$ cat src/rtl/pwm_fade_ctrl_if.sv
// Fade controller bus: start/stop/loop_en control in, PWM duty and status out.
// Pure wiring, no latency.
// No backpressure: all signals are levels or single-cycle pulses.
interface pwm_fade_ctrl_if;
  logic       start;
  logic       stop;
  logic       loop_en;
  logic [7:0] duty;
  logic       pwm_rst;
  logic       busy;
  logic       done;
  logic [7:0] cycles;

  modport master (
    output start, stop, loop_en,
    input  duty, pwm_rst, busy, done, cycles
  );

  modport slave (
    input  start, stop, loop_en,
    output duty, pwm_rst, busy, done, cycles
  );
endinterface

$ cat src/rtl/pwm_fade_ctrl.sv
// Breathing-LED fade sequencer: ramps a PWM duty 0->255->0 in STEP increments.
// Latency: one clk from start/stop to registered outputs; duty moves every TICK_DIV clks.
// No backpressure: start is ignored while busy; stop always wins and aborts to idle.
module pwm_fade_ctrl #(
  parameter int TICK_DIV   = 27000000,
  parameter int STEP       = 10,
  parameter int HOLD_TICKS = 2
) (
  input  logic          clk,
  input  logic          rst,
  pwm_fade_ctrl_if.slave bus
);

  localparam int TW = (TICK_DIV > 1) ? $clog2(TICK_DIV) : 1;
  localparam int HW = $clog2(HOLD_TICKS + 1);

  typedef enum logic [2:0] {
    S_IDLE,
    S_UP,
    S_HOLD_HI,
    S_DOWN,
    S_HOLD_LO
  } state_t;

  state_t        state_q;
  logic [TW-1:0] tick_q;
  logic [HW-1:0] hold_q;
  logic [7:0]    duty_q;
  logic [7:0]    cycles_q;
  logic          pwm_rst_q;
  logic          busy_q;
  logic          done_q;

  logic          tick_d;
  logic          hold_last_d;
  logic [8:0]    up_sum_d;
  logic [7:0]    up_duty_d;
  logic [7:0]    dn_duty_d;

  // Step strobe and saturated next-duty values for both ramp directions.
  always_comb begin
    tick_d      = (tick_q == TW'(TICK_DIV - 1));
    hold_last_d = (hold_q == HW'(HOLD_TICKS - 1));
    up_sum_d    = {1'b0, duty_q} + 9'(STEP);
    up_duty_d   = up_sum_d[8] ? 8'hFF : up_sum_d[7:0];
    dn_duty_d   = (duty_q > 8'(STEP)) ? (duty_q - 8'(STEP)) : 8'h00;
  end

  // Fade FSM with all outputs registered; stop has priority over any step.
  always_ff @(posedge clk or posedge rst) begin
    if (rst) begin
      state_q   <= S_IDLE;
      tick_q    <= '0;
      hold_q    <= '0;
      duty_q    <= 8'h00;
      cycles_q  <= 8'h00;
      pwm_rst_q <= 1'b0;
      busy_q    <= 1'b0;
      done_q    <= 1'b0;
    end else begin
      pwm_rst_q <= 1'b0;
      done_q    <= 1'b0;
      if (state_q == S_IDLE) begin
        tick_q <= '0;
        hold_q <= '0;
        if (bus.start && !bus.stop) begin
          state_q <= S_UP;
          busy_q  <= 1'b1;
        end
      end else if (bus.stop) begin
        state_q   <= S_IDLE;
        busy_q    <= 1'b0;
        tick_q    <= '0;
        hold_q    <= '0;
        duty_q    <= 8'h00;
        pwm_rst_q <= (duty_q != 8'h00);
      end else begin
        tick_q <= tick_d ? '0 : tick_q + 1'b1;
        if (tick_d) begin
          case (state_q)
            S_UP: begin
              duty_q    <= up_duty_d;
              pwm_rst_q <= (up_duty_d != duty_q);
              if (up_duty_d == 8'hFF) begin
                state_q <= S_HOLD_HI;
                hold_q  <= '0;
              end
            end
            S_HOLD_HI, S_HOLD_LO: begin
              if (hold_last_d) begin
                hold_q  <= '0;
                state_q <= (state_q == S_HOLD_HI) ? S_DOWN : S_UP;
              end else begin
                hold_q <= hold_q + 1'b1;
              end
            end
            S_DOWN: begin
              duty_q    <= dn_duty_d;
              pwm_rst_q <= (dn_duty_d != duty_q);
              if (dn_duty_d == 8'h00) begin
                cycles_q <= cycles_q + 8'd1;
                if (bus.loop_en) begin
                  state_q <= S_HOLD_LO;
                  hold_q  <= '0;
                end else begin
                  state_q <= S_IDLE;
                  busy_q  <= 1'b0;
                  done_q  <= 1'b1;
                end
              end
            end
            default: begin
              state_q <= S_IDLE;
              busy_q  <= 1'b0;
            end
          endcase
        end
      end
    end
  end

  assign bus.duty    = duty_q;
  assign bus.pwm_rst = pwm_rst_q;
  assign bus.busy    = busy_q;
  assign bus.done    = done_q;
  assign bus.cycles  = cycles_q;

endmodule

$ cat src/flat_wrapper.sv
// flat-port wrapper written by rule: the top's interface ports become plain ports
module pwm_fade_ctrl_flat 
#(
  parameter int TICK_DIV   = 27000000,
  parameter int STEP       = 10,
  parameter int HOLD_TICKS = 2
)
  (clk, rst, bus_start, bus_stop, bus_loop_en, bus_duty, bus_pwm_rst, bus_busy, bus_done, bus_cycles);
  pwm_fade_ctrl_if bus_i ();
  input  logic clk;
  input  logic rst;
  input wire logic [$bits(bus_i.start)-1:0] bus_start;
  input wire logic [$bits(bus_i.stop)-1:0] bus_stop;
  input wire logic [$bits(bus_i.loop_en)-1:0] bus_loop_en;
  output wire logic [$bits(bus_i.duty)-1:0] bus_duty;
  output wire logic [$bits(bus_i.pwm_rst)-1:0] bus_pwm_rst;
  output wire logic [$bits(bus_i.busy)-1:0] bus_busy;
  output wire logic [$bits(bus_i.done)-1:0] bus_done;
  output wire logic [$bits(bus_i.cycles)-1:0] bus_cycles;
  assign bus_i.start = bus_start;
  assign bus_i.stop = bus_stop;
  assign bus_i.loop_en = bus_loop_en;
  assign bus_duty = bus_i.duty;
  assign bus_pwm_rst = bus_i.pwm_rst;
  assign bus_busy = bus_i.busy;
  assign bus_done = bus_i.done;
  assign bus_cycles = bus_i.cycles;
  pwm_fade_ctrl #(.TICK_DIV(TICK_DIV), .STEP(STEP), .HOLD_TICKS(HOLD_TICKS)) u_core (.clk(clk), .rst(rst), .bus(bus_i));
endmodule
$ cat config.mk
export PLATFORM = asap7
export DESIGN_NAME = pwm_fade_ctrl_flat
export DESIGN_NICKNAME = d
export VERILOG_FILES = /design/src/rtl/pwm_fade_ctrl_if.sv /design/src/rtl/pwm_fade_ctrl.sv /design/src/flat_wrapper.sv
export SDC_FILE = /design/constraint.sdc
export NUM_CORES = 1
export LEC_CHECK = 0
export BUFFER_PORTS_ARGS = -buffer_cell BUFx2_ASAP7_75t_R
export CORE_MARGIN = 1
export CORE_UTILIZATION = 40
export CORNER = TC
export CTS_CLUSTER_SIZE = 12
export DETAILED_ROUTE_END_ITERATION = 8
export PLACE_DENSITY = 0.69
export SLEW_MARGIN = 25
export SYNTH_ARGS = -nofsm -noshare
export SYNTH_HDL_FRONTEND = slang
export SYNTH_SLANG_ARGS = --single-unit
$ cat constraint.sdc
# times in ps, capacitances in fF
create_clock -name clk -period 420 [get_ports clk]
set_input_delay 21 -clock clk [delete_from_list [all_inputs] [get_ports clk]]
set_output_delay 21 -clock clk [all_outputs]
set_load 0.5 [all_outputs]
==> metrics.yaml, run 1 <==
status: "complete, no violations"
ys_ff_latch: 49
finalCritPeriodShare_pct: 93.7
drive_above_1_share_pct: 24.6
cts_tree: "built"
vdd_drop_max_uv: 3070
worst_pin_slew_ps: 217
final_cells: 478
viasPerCell: 6.73
cts-buffers-inserted: 5
power_frac_comb_pct: 37.6
gr-total-overflow: 0
cp_max_fo: 7
dp_cells: 465
grt_pass1_vias: 2993
num_rows: 38
crit_path_end_kind: "flip-flop"
ys_seq_area_share_pct: 41.7
insertion_delay_ps: 58
worstPathRequired_ps: 466
drt_iter0_drc: 50
setup_tns_ps: 0
io_buffers: 23
cts_max_path_buffers: 2
fp.dieW_um: 12.6
yosys_warnings: 1
timing.fmax_ghz: 2.54
drv_slew: 0
hp-class: "input port to asynchronous set/reset pin"
hpwl_um: 605
grt_max_degree: 50
diodes: 0
dr.pass1.iters: 3
ant_nets: 0
grt.total_usage_pct: 6.46
vias: 3216
worstPathArrival_ps: 439
die_h_um: 12.6
rsz0062_at_grt: "false"
period_minus_slack_ps: 394
pin_count: 24
slew_headroom_pct: 32.3
dieArea_um2: 158
maxCapViolations: 0
clkPwrFrac_pct: 23.4
cellLeakagePower_nw: 36.8
synthesis.area_um2: 44.5
synth_cells: 324
p_int_mw: 0.168
synth_cell_types: 31
wl_um: 808
critPathKind: "flip-flop to flip-flop"
clk_pin_slew_worst_paths_ps: 47
start_util_pct: 41.4
core_area_um2: 107
seq_power_share_pct: 39.1
power_density_nw_per_um2: 5660
drcViolationCount: 0
setup_viol: 0
p_switching_mw: 0.122
avgSynthCellArea_um2: 0.137
syn2layout_area_growth_pct: 15.2
post_drt_wl_per_cell_um: 1.69
startpoint_type: "flip-flop"
nets: 406
grt_first_pass_wirelength_mm: 1.39
clockRootBuffer: "BUFx2"
switching_share_pct: 42.0
postCtsSetupBuffers: 0
place_congestion: 0.544
hold_viol_final: 0
fin_skew_ps: 7.48
htree_levels: 2
cts.sinks: 49
-- synth_stat cells (all sizes together) --
master	count	area [um2]
AND2	10	0.875
AND3	29	2.54
AND4	6	0.612
AO21	16	1.40
AO211	1	0.233
AO22	2	0.262
AO221	1	0.146
AO32	2	0.233
AOI21	8	0.933
AOI211	1	0.175
AOI221	1	0.204
BUF	16	1.17
DFFASRHQN	49	18.6
INV	35	1.53
NAND2	21	1.84
NOR2	16	1.40
NOR3	2	0.321
OA21	11	1.12
OA211	3	0.350
OA22	1	0.146
OA31	2	0.437
OAI21	12	1.40
OAI22	3	0.437
OR2	11	0.962
OR3	24	2.10
OR4	14	1.43
OR5	12	1.40
TIEHI	1	0.0437
XNOR2	9	1.46
XOR2	5	0.802
-- registers in the layout (all words and copies together), names as in the netlist --
register and count:
u_core.state_q 3, u_core.bus.cycles 8, u_core.hold_q 2, u_core.tick_q 25, u_core.bus.done 1, u_core.bus.pwm_rst 1, u_core.bus.busy 1, u_core.bus.duty 8
-- critical path, cell delays in order, from the launching register on --
cell,delay (ps)
DFFASRHQNx1,78
OR5x1,66
OR3x1,47
OR5x1,71
OR5x1,66
OR3x1,38
XNOR2x1,13
-- repair_timing --
| item | in CTS | in global routing |
|---|---|---|
| hold buffers | 5 | 0 |
| setup endpoints to repair | 0 | 0 |
| endpoints found under the hold margin | 3 | 0 |
| gates resized for setup | 0 | 0 |
-- logic make-up after synthesis --
| group | Yosys count | synth area share [%] |
|---|---|---|
| buffers and inverters | 51 | 6.06 |
| AND/OR/NAND/NOR | 145 | 30.3 |
| flip-flops | 49 | 41.7 |
| XOR/XNOR | 14 | 5.08 |
| AO/OA/AOI/OAI | 64 | 16.8 |
| other | 1 | 0.0982 |
-- metrics by stage --
| stage | total power, mW | hold slack [ps] | instance area [um2] | setup slack [ps] | util, % |
|---|---|---|---|---|---|
| global placement | 0.224 | 39.6 | 50.2 | 33.3 | 46.7 |
| global route | 0.302 | 6.32 | 51.3 | 15.9 | 47.7 |
| detailed placement | 0.225 | 39.8 | 50.2 | 28.5 | 46.7 |
| finish | 0.290 | 7.64 | 51.3 | 26.4 | 47.7 |
| floorplan | 0.212 | 18.1 | 46.6 | 43.4 | - |
| CTS | 0.292 | 7.71 | 51.3 | 26.7 | 47.7 |
-- worst paths after layout --
path                                  start                    to  slack [ps]  cells after the start
max                        u_core.tick_q[2]  u_core.bus.cycles[7]          26                      6
min                                     rst  u_core.bus.cycles[7]           8                      2
max reg2reg                u_core.tick_q[2]  u_core.bus.cycles[7]          26                      6
min reg2reg                u_core.hold_q[1]      u_core.hold_q[1]          54                      1
max in group asynchronous               rst     u_core.tick_q[24]         367                      2
min in group clk                   bus_stop      u_core.tick_q[1]           9                      3
-- power by group through the flow --
stage          logic (mW)  clock network [mW]  registers (mW)
2_1_floorplan       0.101                   0           0.111
3_3_place_gp        0.107                   0           0.117
3_5_place_dp        0.108                   0           0.117
4_1_cts             0.109              0.0694           0.114
5_1_grt             0.115              0.0732           0.115
6_report            0.109              0.0678           0.114
-- area by class of cell --
| class | count | area [um2] |
|---|---|---|
| clock buffer | 6 | 0.539 |
| clock inverter | 2 | 0.160 |
| fill | 551 | 56.2 |
| inverter | 35 | 1.55 |
| multi-input combinational | 223 | 23.2 |
| sequential | 49 | 18.6 |
| tap | 76 | 2.22 |
| tie | 49 | 2.14 |
| timing repair buffer | 38 | 2.92 |
-- layer usage --
| layer | wire length (um) | up-vias | share of wire, % | global-route usage (%) |
|---|---|---|---|---|
| M4 | 65 | 17 | 8.0 | 1.26 |
| M3 | 393 | 177 | 49 | 12.3 |
| M2 | 330 | 1783 | 41 | 16.4 |
| M6 | 0 | 0 | 0 | 0 |
| M5 | 18 | 0 | 2.2 | 1.66 |
| M1 | - | 1239 | - | - |
| M7 | 0 | - | 0 | 0 |
-- layout by cell type (no fill, tap or decap), types with 14 or more instances in the layout --
| cell type | n |
|---|---|
| BUFx2 | 33 |
| NAND2x1 | 21 |
| DFFASRHQNx1 | 49 |
| OR3x1 | 24 |
| NOR2x1 | 16 |
| AO21x1 | 16 |
| AND3x1 | 29 |
| OR4x1 | 14 |
| INVx1 | 34 |
| TIEHIx1 | 49 |
Power figures use the tool's default switching activity.
==> inputs of run 2 (changes only) <==
--- a/config.mk
+++ b/config.mk
@@ -11,6 +11,7 @@
 export CORNER = TC
 export CTS_CLUSTER_SIZE = 12
 export DETAILED_ROUTE_END_ITERATION = 8
+export MAX_ROUTING_LAYER = M5
 export PLACE_DENSITY = 0.69
 export SLEW_MARGIN = 25
 export SYNTH_ARGS = -nofsm -noshare
==> run 2 against run 1 <==
Effect of this change:
- final cell count unchanged
- via count up 0.75%
- worst setup slack better by 2.2 ps
- die area unchanged
- first-iteration DRC count up 26%
- largest cell class unchanged
- critical path depth is the same
- critical endpoint unchanged
- hold slack got worse by 1.8 ps
- non-clock buffer count did not move
- clock power is 6.8% lower
- combinational power is essentially flat
==> metrics.yaml, run 2 (synthesis results as in run 1) <==
cp_max_fo: 7  # unchanged
htree_levels: 2  # unchanged
power_frac_comb_pct: 38.3  # +0.7 points
postCtsSetupBuffers: 0  # unchanged
drt_iter0_drc: 63  # +26%
rsz0062_at_grt: "false"
critPathKind: "flip-flop to flip-flop"
hp-class: "input port to asynchronous set/reset pin"
holdWs_ps: 5.81  # -1.83 ps
dp_cells: 465  # unchanged
startpoint_type: "flip-flop"
core_area_um2: 107  # unchanged
slowest_stage: "DFFASRHQNx1"
clockRootBuffer: "BUFx2"
switching_share_pct: 43.1  # +1.1 points
worstPathRequired_ps: 466  # about the same
worstPathArrival_ps: 438  # about the same
cellLeakagePower_nw: 36.7  # -0.39%
cts_tree: "built"
vdd_drop_max_uv: 3030  # -1.2%
syn2layout_area_growth_pct: 15.0
cts.sinks: 49  # unchanged
gr-usage-m2_pct: 15.9  # -0.53 points
nets: 406  # unchanged
drv_slew: 0  # unchanged
fin_ws_ps: 28.6  # +2.16 ps
timing.fmax_ghz: 2.55  # +0.55%
hold_viol_final: 0  # unchanged
p_total_mw: 0.286  # -1.4%
grt_pass1_vias: 2970  # -0.77%
grt_use_m4_pct: 1.24  # -0.025 points
vias: 3240  # +0.75%
viasPerCell: 6.78  # +0.75%
seq_power_share_pct: 39.6  # +0.5 points
drcViolationCount: 0  # unchanged
dp_worst_setup_slack_ps: 30.0  # +1.57 ps
path_cells: "OR5x1 > OR3x1 > OR5x1 > OR5x1 > OR3x1 > XNOR2x1"
fin_skew_ps: 7.57  # +0.0833 ps
crit_top_cell: "OR5x1"
grt_first_pass_wirelength_mm: 1.36  # -2.0%
die_h_um: 12.6  # unchanged
top_register: "u_core.tick_q"
grt_max_degree: 50  # unchanged
dieArea_um2: 158  # unchanged
maxCapViolations: 0  # unchanged
clkPwrFrac_pct: 22.1  # -1.3 points
finalCritPeriodShare_pct: 93.2  # -0.51 points
postCtsResizedCells: 0  # unchanged
cts_max_path_buffers: 2  # unchanged
p_int_mw: 0.163  # -3.2%
setup_viol: 0  # unchanged
fp.dieW_um: 12.6  # unchanged
drive_above_1_share_pct: 24.6  # unchanged
largest_register_ffs: 25  # unchanged
use_m3_pct: 12.0  # -0.30 points
worst_pin_slew_ps: 211  # -5.60 ps
io_buffers: 23  # unchanged
status: "complete, no violations"
pin_count: 24  # unchanged
crit_path_end_kind: "flip-flop"
period_minus_slack_ps: 391  # -2.16 ps
start_util_pct: 41.4  # unchanged
hpwl_um: 597  # -1.3%
post_drt_wl_per_cell_um: 1.68  # -0.50%
insertion_delay_ps: 59  # about the same
busiest_layer: "M2"
power_density_nw_per_um2: 5590  # -1.2%
dr.pass1.iters: 3  # unchanged
critPathTopFamily: "simple AND/OR/NAND/NOR gates"
cts-buffers-inserted: 5  # unchanged
clk_pin_slew_worst_paths_ps: 49  # about the same
ant_nets: 0  # unchanged
most-common-layout-cells: "DFFASRHQNx1, TIEHIx1, INVx1, BUFx2, AND3x1"
worstPathBufferInverterCount: 0  # unchanged
nFillCells: 555  # +0.73%
gr-total-overflow: 0  # unchanged
p_switching_mw: 0.123  # +1.1%
final_cells: 478  # unchanged
setup_tns_ps: 0  # unchanged
slew_headroom_pct: 34.1  # +1.7 points
diodes: 0  # unchanged
place_congestion: 0.603  # +11%
wl_um: 804  # -0.50%
cp_slowest_stage_delay_ps: 77  # about the same
num_rows: 38  # unchanged
grt.total_usage_pct: 8.18  # +1.7 points
[run 2: layout make-up]
type | instances | area, um2 | share of cell area (%)
Clock buffer | 6 | 0.437 | 0.854
Tie cell | 49 | 2.14 | 4.18
Tap cell | 76 | 2.22 | 4.33
Clock inverter | 2 | 0.175 | 0.342
Sequential cell | 49 | 18.6 | 36.3
Inverter | 35 | 1.55 | 3.02
Multi-Input combinational cell | 223 | 23.2 | 45.3
Timing Repair Buffer | 38 | 2.92 | 5.69
[run 2: final timing paths]
kind | end | cells past startpoint | startpoint | slack, ps
worst max-delay path | u_core.bus.cycles[7] | 6 | u_core.tick_q[2] | 29
worst min-delay path | u_core.bus.cycles[7] | 2 | rst | 6
worst max register to register | u_core.bus.cycles[7] | 6 | u_core.tick_q[2] | 29
worst min register to register | u_core.hold_q[1] | 1 | u_core.hold_q[1] | 53
max in group asynchronous | u_core.bus.duty[4] | 2 | rst | 369
min in group clk | u_core.tick_q[5] | 3 | bus_stop | 8
[run 2: routing by layer]
metal  share of wire (%)  routed length, um
M6                     0                  0
M4                   7.8                 63
M2                    43                347
M7                     0                  0
M3                    47                375
M5                   2.2                 18
[run 2: power groups by stage]
| stage | clock network, mW | registers [mW] | logic (mW) |
|---|---|---|---|
| finish | 0.0632 | 0.113 | 0.110 |
| detailed placement | 0 | 0.117 | 0.109 |
| global placement | 0 | 0.117 | 0.107 |
| global route | 0.0682 | 0.114 | 0.115 |
| floorplan | 0 | 0.111 | 0.101 |
| CTS | 0.0649 | 0.113 | 0.110 |
[run 2: worst reg2reg max path: cells and delay by family, from the launching register on]
family                    cells  stage delay, ps
and+or+nand+nor               5             290
xor gates and xnor gates      1              14
DFF                           1              77
[run 2: timing repair]
item                                    CTS  global route
endpoints found under the setup margin    0             0
hold buffers                              5             0
hold endpoints to repair                  3             0
[run 2: metrics by stage]
step,util [%],area [um2]
finish,47.7,51.2
global route,47.7,51.2
CTS,47.7,51.2
detailed placement,46.7,50.2
global placement,46.7,50.2
floorplan,-,46.6
